--- src/rtl/overlay_pkg.sv ---
// Shared definitions for the overlay frame-buffer writer: stream field
// layout and the frame-pacing state encoding.
package overlay_pkg;

    localparam int STREAM_W  = 54;
    localparam int BE_MSB    = 53;
    localparam int BE_LSB    = 50;
    localparam int FRAME_BIT = 49;
    localparam int ADDR_MSB  = 48;
    localparam int ADDR_LSB  = 32;
    localparam int PIXEL_MSB = 31;
    localparam int PIXEL_LSB = 0;

    typedef enum logic [2:0] {
        IDLE  = 3'd0,
        START = 3'd1,
        RUN   = 3'd2,
        DRAIN = 3'd3,
        ACK   = 3'd4
    } state_t;

endpackage

--- src/rtl/overlay_fifo.sv ---
// Synchronous first-word-fall-through FIFO. The head entry is visible on
// data_o whenever empty_o is low; a push into a full FIFO is dropped even
// if a pop happens in the same cycle.
module overlay_fifo #(
    parameter int WIDTH = 54,
    parameter int DEPTH = 4
) (
    input  logic             clock,
    input  logic             reset,
    input  logic             push_i,
    input  logic [WIDTH-1:0] data_i,
    input  logic             pop_i,
    output logic [WIDTH-1:0] data_o,
    output logic             full_o,
    output logic             empty_o
);

    localparam int AW = $clog2(DEPTH);

    logic [WIDTH-1:0] mem_q [DEPTH];
    logic [AW:0]      wr_ptr_q, wr_ptr_d;
    logic [AW:0]      rd_ptr_q, rd_ptr_d;
    logic             do_push, do_pop;

    // Pointers carry one extra wrap bit to tell full from empty.
    assign empty_o = (wr_ptr_q == rd_ptr_q);
    assign full_o  = (wr_ptr_q[AW] != rd_ptr_q[AW]) &&
                     (wr_ptr_q[AW-1:0] == rd_ptr_q[AW-1:0]);
    assign data_o  = mem_q[rd_ptr_q[AW-1:0]];
    assign do_push = push_i && !full_o;
    assign do_pop  = pop_i && !empty_o;

    // Next pointer values for accepted push/pop.
    always_comb begin
        wr_ptr_d = wr_ptr_q;
        rd_ptr_d = rd_ptr_q;
        if (do_push) wr_ptr_d = wr_ptr_q + 1'b1;
        if (do_pop)  rd_ptr_d = rd_ptr_q + 1'b1;
    end

    // Pointer registers; reset flushes the FIFO.
    always_ff @(posedge clock) begin
        if (reset) begin
            wr_ptr_q <= '0;
            rd_ptr_q <= '0;
        end else begin
            wr_ptr_q <= wr_ptr_d;
            rd_ptr_q <= rd_ptr_d;
        end
    end

    // Storage write; contents need no reset since pointers gate visibility.
    always_ff @(posedge clock) begin
        if (do_push) mem_q[wr_ptr_q[AW-1:0]] <= data_i;
    end

endmodule

--- src/rtl/overlay_fb_writer.sv ---
// Overlay frame-buffer writer: buffers the overlay pixel stream, turns each
// entry into a posted byte-masked memory write, and paces the generator one
// frame per display vsync, flipping display_frame once all writes drained.
//
// Handshakes: a transfer happens on a clock edge where valid and ready are
// both high; valid never waits on ready, and once a request is valid its
// fields stay unchanged until the transfer. start is held until start_ack.
module overlay_fb_writer import overlay_pkg::*; #(
    parameter int          MAX_ADDR   = 29999,
    parameter int          FIFO_DEPTH = 4,
    parameter logic [31:0] BASE_ADDR  = 32'h1000_0000
) (
    input  logic                clock,
    input  logic                reset,
    input  logic                vsync,
    output logic                start,
    input  logic                start_ack,
    input  logic                in_done,
    output logic                in_done_ack,
    input  logic [STREAM_W-1:0] in_data,
    input  logic                in_valid,
    output logic                in_ready,
    output logic                mem_req_valid,
    input  logic                mem_req_ready,
    output logic [31:0]         mem_addr,
    output logic [31:0]         mem_wdata,
    output logic [3:0]          mem_be,
    output logic                display_frame,
    output logic                frame_done,
    output logic [15:0]         frame_count,
    output logic [7:0]          overrun_count,
    output state_t              dbg_state_o
);

    if (FIFO_DEPTH < 2 || (FIFO_DEPTH & (FIFO_DEPTH - 1)) != 0) begin : g_bad_depth
        $error("overlay_fb_writer: FIFO_DEPTH must be a power of two >= 2");
    end
    if (MAX_ADDR < 0 || MAX_ADDR >= (1 << (ADDR_MSB - ADDR_LSB + 1))) begin : g_bad_max
        $error("overlay_fb_writer: MAX_ADDR does not fit the stream address field");
    end

    state_t              state_q, state_d;
    logic                vsync_q, vsync_qq, vsync_rise;
    logic                fifo_full, fifo_empty, fifo_push, fifo_pop;
    logic [STREAM_W-1:0] head;
    logic [3:0]          head_be;
    logic                head_frame;
    logic [16:0]         head_addr;
    logic [31:0]         head_pixel;
    logic                last_frame_q;
    logic                display_frame_q;
    logic [15:0]         frame_count_q;
    logic [7:0]          overrun_count_q;

    assign head_be    = head[BE_MSB:BE_LSB];
    assign head_frame = head[FRAME_BIT];
    assign head_addr  = head[ADDR_MSB:ADDR_LSB];
    assign head_pixel = head[PIXEL_MSB:PIXEL_LSB];

    // Stream side: accept whenever there is room, regardless of frame state.
    assign in_ready  = !fifo_full;
    assign fifo_push = in_valid && !fifo_full;

    // Memory side: empty byte masks are discarded without a request.
    assign mem_req_valid = !fifo_empty && (head_be != 4'd0);
    assign fifo_pop      = !fifo_empty && ((head_be == 4'd0) || mem_req_ready);
    assign mem_addr      = BASE_ADDR + {12'd0, head_frame, head_addr, 2'b00};
    assign mem_wdata     = head_pixel;
    assign mem_be        = head_be;

    overlay_fifo #(
        .WIDTH (STREAM_W),
        .DEPTH (FIFO_DEPTH)
    ) u_fifo (
        .clock   (clock),
        .reset   (reset),
        .push_i  (fifo_push),
        .data_i  (in_data),
        .pop_i   (fifo_pop),
        .data_o  (head),
        .full_o  (fifo_full),
        .empty_o (fifo_empty)
    );

    // vsync is registered once, then edge-detected on the registered copy.
    always_ff @(posedge clock) begin
        if (reset) begin
            vsync_q  <= 1'b0;
            vsync_qq <= 1'b0;
        end else begin
            vsync_q  <= vsync;
            vsync_qq <= vsync_q;
        end
    end
    assign vsync_rise = vsync_q && !vsync_qq;

    // Frame-pacing state register.
    always_ff @(posedge clock) begin
        if (reset) state_q <= IDLE;
        else       state_q <= state_d;
    end

    // Next-state and handshake outputs for frame pacing.
    always_comb begin
        state_d     = state_q;
        start       = 1'b0;
        in_done_ack = 1'b0;
        frame_done  = 1'b0;
        case (state_q)
            IDLE:  if (vsync_rise) state_d = START;
            START: begin
                start = 1'b1;
                if (start_ack) state_d = RUN;
            end
            RUN:   if (in_done) state_d = DRAIN;
            DRAIN: if (fifo_empty && !mem_req_valid) state_d = ACK;
            ACK: begin
                in_done_ack = 1'b1;
                frame_done  = 1'b1;
                state_d     = IDLE;
            end
            default: state_d = IDLE;
        endcase
    end

    // Frame bookkeeping: last popped buffer, displayed buffer and counters.
    always_ff @(posedge clock) begin
        if (reset) begin
            last_frame_q    <= 1'b0;
            display_frame_q <= 1'b0;
            frame_count_q   <= 16'd0;
            overrun_count_q <= 8'd0;
        end else begin
            if (fifo_pop) last_frame_q <= head_frame;
            if (state_q == ACK) begin
                display_frame_q <= last_frame_q;
                frame_count_q   <= frame_count_q + 16'd1;
            end
            if (vsync_rise && state_q != IDLE && overrun_count_q != 8'hFF)
                overrun_count_q <= overrun_count_q + 8'd1;
        end
    end

    assign display_frame = display_frame_q;
    assign frame_count   = frame_count_q;
    assign overrun_count = overrun_count_q;
    assign dbg_state_o   = state_q;

endmodule

--- config.mk ---
export PLATFORM = ihp-sg13g2
export DESIGN_NAME = overlay_fb_writer
export DESIGN_NICKNAME = d
export VERILOG_FILES = /design/src/rtl/overlay_pkg.sv /design/src/rtl/overlay_fifo.sv /design/src/rtl/overlay_fb_writer.sv
export SDC_FILE = /design/constraint.sdc
export NUM_CORES = 1
export LEC_CHECK = 0
export ABC_CLOCK_PERIOD_IN_PS = 1950
export BUFFER_PORTS_ARGS = -buffer_cell sg13g2_buf_4
export CELL_PAD_IN_SITES_DETAIL_PLACEMENT = 2
export CELL_PAD_IN_SITES_GLOBAL_PLACEMENT = 2
export CORE_ASPECT_RATIO = 0.9
export CORE_MARGIN = 35
export CORE_UTILIZATION = 47
export CTS_BUF_LIST = sg13g2_buf_16
export DETAILED_ROUTE_END_ITERATION = 8
export PLACE_DENSITY = 0.88
export RECOVER_POWER = 25
export SLEW_MARGIN = 5
export SYNTH_ARGS = -nofsm -noshare
export SYNTH_HDL_FRONTEND = slang
export SYNTH_SLANG_ARGS = --single-unit
--- constraint.sdc ---
create_clock -name clock -period 1.95 [get_ports clock]
set_input_delay 0.195 -clock clock [delete_from_list [all_inputs] [get_ports clock]]
set_output_delay 0.195 -clock clock [all_outputs]
set_load 0.005 [all_outputs]
==> results.sh, run 1 <==
export IMPL_synth_comb_area_leader="multiplexers"
export IMPL_crit_arrival_ns=1.60
export IMPL_n_fill_cell=2262
export IMPL_fin_crit_ns=1.80
export IMPL_synth_compound_area_share_pct=0.467
export IMPL_diodes=0
export IMPL_drt_total_wl_mm=41.4
export IMPL_hold_viol=0
export IMPL_ant_nets=0
export IMPL_path_cells="buf_1, buf_1, mux4_1, buf_4"
export IMPL_cts_root_buffer="buf_16"
export IMPL_place_congestion=0.535
export IMPL_dieHeight_um=270
export IMPL_cts_buffers=41
export IMPL_cts_setup_buffers=0
export IMPL_cp_common_cell="buf_1"
export IMPL_synthTopCellsByArea="dfrbpq_1, mux2_1, mux4_1, buf_8, buf_16"
export IMPL_r2r_end="u_fifo.mem_q[1][22]"
export IMPL_slew_headroom_pct=76.5
export IMPL_p_leak_nw=1270
export IMPL_clock_latency_ns=0.25
export IMPL_synth_main_ff_cell="dfrbpq_1"
export IMPL_setup_viol=0
export IMPL_hpwl_mm=32.3
export IMPL_drive_above_1_share_pct=14.4
export IMPL_drt_wirelength_per_cell_um=34.8
export IMPL_r2r_cells=7
export IMPL_rsz0062_at_grt="no"
export IMPL_fmax_ghz=0.557
export IMPL_cap_violations=0
export IMPL_area_growth_pct=25.4
export IMPL_antenna_found_initial=0
export IMPL_yosys_area_top_type="dfrbpq_1"
export IMPL_fin_ws_ns=0.153
export IMPL_cp_max_fo=7
export IMPL_grt_start_max_net_pins=9
export IMPL_port_buffers=147
export IMPL_required_ns=1.75
export IMPL_ys_types=35
export IMPL_clockBufferDepth=3
export IMPL_ctsResizeCount=2
export IMPL_dp_slack_ns=0.202
export IMPL_taps=0
export IMPL_whs_endpoint="vsync_q"
export IMPL_drt_initial_drc_count=197
export IMPL_power_density_mw_per_mm2=683
export IMPL_critical_path_class="reg2out"
export IMPL_ioPinCount=162
export IMPL_skew_ns=0.00611
export IMPL_fin_area_mm2=0.0263
export IMPL_synthCells=735
export IMPL_die_w_um=293
export IMPL_avgSynthCellArea_um2=28.6
export IMPL_initial_core_util_pct=48.0
export IMPL_fp_coreArea_mm2=0.0437
export IMPL_drv_fanout=0
export IMPL_cts_sinks=255
export IMPL_nets=1253
export IMPL_post_route_drc_count=0
export IMPL_synth_top_area_share_pct=59.5
export IMPL_grtUsageTotal_pct=6.77
export IMPL_crit_path_top_delay_cell="dfrbpq_1"
export IMPL_avgViaCountPerCell=5.54
export IMPL_fp_row_count=52
export IMPL_tns_ns=0
export IMPL_ys_ff_latch=255
export IMPL_place_area_mm2=0.0245
export IMPL_synth_area_mm2=0.0210
export IMPL_grt_pass1_vias=7720
export IMPL_r2r_start="u_fifo.wr_ptr_q[1]"
export IMPL_dr_total_vias=6597
export IMPL_min_from="vsync"
export IMPL_finalCritPeriodShare_pct=92.1
export IMPL_slowest_delay_ns=0.33
export IMPL_htree_num_levels=3
export IMPL_grt_pass1_wl_mm=61.7
export IMPL_synth_xor_area_share_pct=1.87
export IMPL_worstMarginPinSlew_ns=0.589
export IMPL_yosysWarnings=1
export IMPL_cp_start_kind="flop"
export IMPL_ctsHoldBuffers=0
export IMPL_muxShareOfSynthArea_pct=28.8
export IMPL_report_final_slew_viol_count=0
export IMPL_status="complete, no violations"
export IMPL_irDropWorstVdd_mv=11.8
export IMPL_die_area_mm2=0.0792
export IMPL_seq_area_frac_synth_pct=59.5
export IMPL_cts_tree="built"
export IMPL_cp_end_kind="output port"
export IMPL_synthSimpleGateAreaFrac_pct=4.05
export IMPL_drt_first_pass_iters=4
export IMPL_hold_class="in2reg"
export IMPL_power_w=0.0180
export IMPL_hold_path_depth=2
export IMPL_grt_overflow=0
export IMPL_r2r_setup_slack_ns=0.21
export IMPL_path_clk_slew_ns=0.03
==> final cells by class <==
class                   instances  area, um^2  share of cell area [%]
flip-flops and latches        255       12500                    47.4
clock buffers                  41        1860                    7.06
multi-input cells             404        7370                    28.0
tie cells                     269        1950                    7.42
clock inverters                 1        5.44                  0.0207
inverters                      10        54.4                   0.207
repair buffers                211        2590                    9.83
==> logic make-up (layout without fill, tap and decap cells) <==
kind of cell              Yosys count  in the layout
DFF                               255            255
buffers and inverters              74            263
AOI/OAI and AO/OA                  10             10
xor gates and xnor gates           27             27
muxes                             272            272
other                               2            269
and+or+nand+nor                    95             95
==> critical path, delay by kind of cell, from the launching register on <==
family                 cells  cell delay (ns)
buffers and inverters      3             0.69
flip-flops                 1             0.33
multiplexers               1             0.33
==> metal layers <==
metal | wire, um | track usage [%] | up-vias
Metal5 | 0 | 0 | -
Metal2 | 23200 | 16.9 | 3018
Metal3 | 18200 | 10.8 | 15
Metal4 | 79 | 0 | 0
Metal1 | - | - | 3564
==> synth_stat cells, types with 3 or more instances <==
| cell | count |
|---|---|
| a21oi_1 | 5 |
| and2_1 | 3 |
| buf_1 | 30 |
| buf_16 | 7 |
| buf_2 | 7 |
| buf_4 | 3 |
| buf_8 | 17 |
| dfrbpq_1 | 255 |
| inv_1 | 10 |
| mux2_1 | 212 |
| mux2_2 | 5 |
| mux4_1 | 55 |
| nand2_1 | 13 |
| nand3_1 | 9 |
| nand4_1 | 6 |
| nor2_1 | 31 |
| nor2b_1 | 5 |
| nor3_1 | 12 |
| nor4_1 | 3 |
| o21ai_1 | 3 |
| xnor2_1 | 16 |
| xor2_1 | 11 |
==> sequential cells by signal (all words and copies together), names as in the netlist, named ones only <==
register         cells
frame_count         16
dbg_state_o          3
vsync_qq             1
u_fifo.rd_ptr_q      3
u_fifo.mem_q       216
last_frame_q         1
display_frame        1
overrun_count        8
u_fifo.wr_ptr_q      3
vsync_q              1
==> metrics by stage <==
stage                     cells  hold slack (ns)  util [%]
after global routing       1191           0.0646      60.3
after global placement     1149            0.269      56.2
final                      1191           0.0969      60.3
after detailed placement   1149            0.277      56.2
after CTS                  1191           0.0651      60.4
after floorplan            1002            0.257         -
==> where the power goes <==
| part | total, W | switching, W | internal [W] |
|---|---|---|---|
| Combinational | 0.00366 | 0.00122 | 0.00244 |
| Sequential | 0.00973 | 0.000596 | 0.00914 |
| Clock | 0.00459 | 0.00153 | 0.00306 |
==> how the worst max path moves through the flow <==
stage	start	slack, ns	endpoint
2_1_floorplan	flop	0.74	mem_addr[10]
3_3_place_gp	u_fifo.wr_ptr_q[1]	0.25	u_fifo.mem_q[2][42]
3_5_place_dp	u_fifo.wr_ptr_q[1]	0.20	u_fifo.mem_q[2][41]
4_1_cts	flop	0.02	mem_wdata[10]
5_1_grt	flop	0.02	mem_wdata[0]
6_report	flop	0.15	mem_wdata[0]
==> cells in the final DEF (no fill, tap or decap) <==
cell type,netlist,layout
tiehi,1,256
or2_1,1,2
nor4_1,3,3
a21oi_1,5,5
xnor2_1,16,16
nand2b_1,2,2
and2_1,3,3
mux4_1,55,55
nand4_1,6,6
buf_16,7,41
xor2_1,11,11
buf_1,30,56
nand3_1,9,9
nor3_1,12,13
buf_4,3,109
mux2_2,5,5
tielo,1,13
dfrbpq_1,255,255
and3_1,2,2
buf_2,7,14
mux2_1,212,212
nor3_2,2,1
a221oi_1,1,1
and4_1,1,1
nor4_2,1,1
nand2_1,13,13
inv_1,10,11
a22oi_1,1,1
buf_8,17,1
nor2_1,31,31
or3_1,2,2
nor2b_1,5,5
o21ai_1,3,3
dlygate4sd2_1,0,31
nand3b_1,1,1
Power figures use the tool's default switching activity.
==> inputs of run 2 (changes only) <==
--- a/config.mk
+++ b/config.mk
@@ -7,14 +7,12 @@
 export LEC_CHECK = 0
 export ABC_CLOCK_PERIOD_IN_PS = 1950
 export BUFFER_PORTS_ARGS = -buffer_cell sg13g2_buf_4
-export CELL_PAD_IN_SITES_DETAIL_PLACEMENT = 2
-export CELL_PAD_IN_SITES_GLOBAL_PLACEMENT = 2
 export CORE_ASPECT_RATIO = 0.9
 export CORE_MARGIN = 35
-export CORE_UTILIZATION = 47
+export CORE_UTILIZATION = 55
 export CTS_BUF_LIST = sg13g2_buf_16
 export DETAILED_ROUTE_END_ITERATION = 8
-export PLACE_DENSITY = 0.88
+export PLACE_DENSITY = 0.8
 export RECOVER_POWER = 25
 export SLEW_MARGIN = 5
 export SYNTH_ARGS = -nofsm -noshare
==> run 2 against run 1 <==
  * Core utilization increased by 11 points
  * Cell count about the same
  * Clock skew decreased by 0.00093 ns
  * First-iteration DRC count increased by 32%
  * Final area increased by 0.63%
  * Critical path depth increased by 1
  * Count of clock-buffer cells in the layout unchanged
  * Largest cell class unchanged
==> results.sh, run 2 (synthesis gave the netlist of run 1 again) <==
export IMPL_status="complete, no violations"
export IMPL_drt_first_pass_iters=4
export IMPL_die_area_mm2=0.0704
export IMPL_cp_max_fo=8
export IMPL_rsz0062_at_grt="no"
export IMPL_slew_headroom_pct=76.0
export IMPL_ant_nets=0
export IMPL_skew_ns=0.00518
export IMPL_grt_pass1_vias=7374
export IMPL_layout_commonest_cell="tiehi"
export IMPL_hold_path_depth=2
export IMPL_cts_sinks=255
export IMPL_avgViaCountPerCell=5.42
export IMPL_area_growth_pct=26.2
export IMPL_power_w=0.0179
export IMPL_largest_reg_flops=216
export IMPL_path_clk_slew_ns=0.02
export IMPL_grt_start_max_net_pins=9
export IMPL_power_density_mw_per_mm2=675
export IMPL_critical_path_class="reg2out"
export IMPL_grtUsageTotal_pct=6.72
export IMPL_report_final_slew_viol_count=0
export IMPL_min_from="vsync"
export IMPL_p_leak_nw=889
export IMPL_taps=0
export IMPL_hold_class="in2reg"
export IMPL_antenna_found_initial=0
export IMPL_ioPinCount=162
export IMPL_r2r_end="u_fifo.mem_q[1][1]"
export IMPL_wl_metal4_um=51
export IMPL_post_route_drc_count=0
export IMPL_setup_viol=0
export IMPL_r2r_start="u_fifo.wr_ptr_q[1]"
export IMPL_hold_viol=0
export IMPL_fin_crit_ns=1.79
export IMPL_cts_setup_buffers=0
export IMPL_drt_total_wl_mm=36.5
export IMPL_r2r_cells=7
export IMPL_drt_initial_drc_count=260
export IMPL_cp_start_kind="flop"
export IMPL_place_congestion=0.534
export IMPL_place_area_mm2=0.0247
export IMPL_irDropWorstVdd_mv=14.4
export IMPL_nets=1254
export IMPL_drive_above_1_share_pct=15.2
export IMPL_n_fill_cell=1530
export IMPL_htree_num_levels=3
export IMPL_drv_fanout=0
export IMPL_fp_coreArea_mm2=0.0373
export IMPL_grt_pass1_wl_mm=55.2
export IMPL_hpwl_mm=28.3
export IMPL_cts_buffers=41
export IMPL_tns_ns=0
export IMPL_initial_core_util_pct=56.3
export IMPL_whs_endpoint="vsync_q"
export IMPL_crit_arrival_ns=1.60
export IMPL_wl_metal3_mm=16.2
export IMPL_dieHeight_um=255
export IMPL_worstMarginPinSlew_ns=0.602
export IMPL_fin_area_mm2=0.0265
export IMPL_fmax_ghz=0.557
export IMPL_required_ns=1.75
export IMPL_cap_violations=0
export IMPL_clockBufferDepth=3
export IMPL_drt_wirelength_per_cell_um=30.6
export IMPL_clock_latency_ns=0.25
export IMPL_dr_total_vias=6455
export IMPL_diodes=0
export IMPL_wl_metal2_mm=20.2
export IMPL_cts_root_buffer="buf_16"
export IMPL_cts_tree="built"
export IMPL_port_buffers=147
export IMPL_cp_end_kind="output port"
export IMPL_die_w_um=276
export IMPL_r2r_setup_slack_ns=0.26
export IMPL_fp_row_count=48
export IMPL_finalCritPeriodShare_pct=92.0
export IMPL_grt_overflow=0
export IMPL_layout_common_cells="tiehi, dfrbpq_1, mux2_1"
==> run 2: layer usage <==
metal	track usage, %	share of wire, %
Metal5	0	0
Metal4	0	0.14
Metal2	16.3	55
Metal3	11.1	44
==> run 2: stage by stage <==
stage | util (%) | worst slack [ns] | hold WS, ns | instances
detailed placement | 66.2 | 0.264 | 0.271 | 1150
floorplan | - | 0.743 | 0.257 | 1002
CTS | 71.2 | 0.0629 | 0.0684 | 1192
finish | 71.1 | 0.155 | 0.0977 | 1192
global placement | 66.2 | 0.292 | 0.269 | 1150
global route | 71.1 | 0.0276 | 0.0705 | 1192
==> run 2: worst max-delay path by stage <==
stage | start | endpoint | slack, ns | depth (start not counted)
floorplan | flop | mem_addr[10] | 0.74 | 4
global placement | u_fifo.wr_ptr_q[1] | u_fifo.wr_ptr_q[2] | 0.29 | 7
detailed placement | u_fifo.wr_ptr_q[1] | u_fifo.wr_ptr_q[2] | 0.26 | 7
CTS | flop | mem_wdata[20] | 0.06 | 4
global route | flop | mem_addr[3] | 0.03 | 5
finish | flop | mem_addr[3] | 0.16 | 5
==> run 2: worst max-delay path: stages (launching register included) <==
cell	delay (ns)
dfrbpq_1	0.29
buf_1	0.26
buf_1	0.24
buf_1	0.26
mux4_1	0.21
buf_4	0.09
==> run 2: final cells by class <==
type | instances | area [um^2] | area share [%]
inverter | 10 | 54.4 | 0.205
tie | 269 | 1950 | 7.37
timing repair buffer | 212 | 2760 | 10.4
sequential | 255 | 12500 | 47.2
clock buffer | 41 | 1860 | 7.02
clock inverter | 1 | 5.44 | 0.0205
multi-input combinational | 404 | 7370 | 27.8
==> run 2: report_power, final <==
group	internal, W	switching (W)
Combinational	0.00246	0.00116
Sequential	0.00914	0.000574
Clock	0.00306	0.00150
Total	0.0147	0.00323
==> run 2: what timing repair did <==
action / in CTS / in global routing
endpoints found under the setup margin: 7 / 1
hold buffers: 0 / 0
endpoints found under the hold margin: 0 / 0
resized for setup: 1 / 1
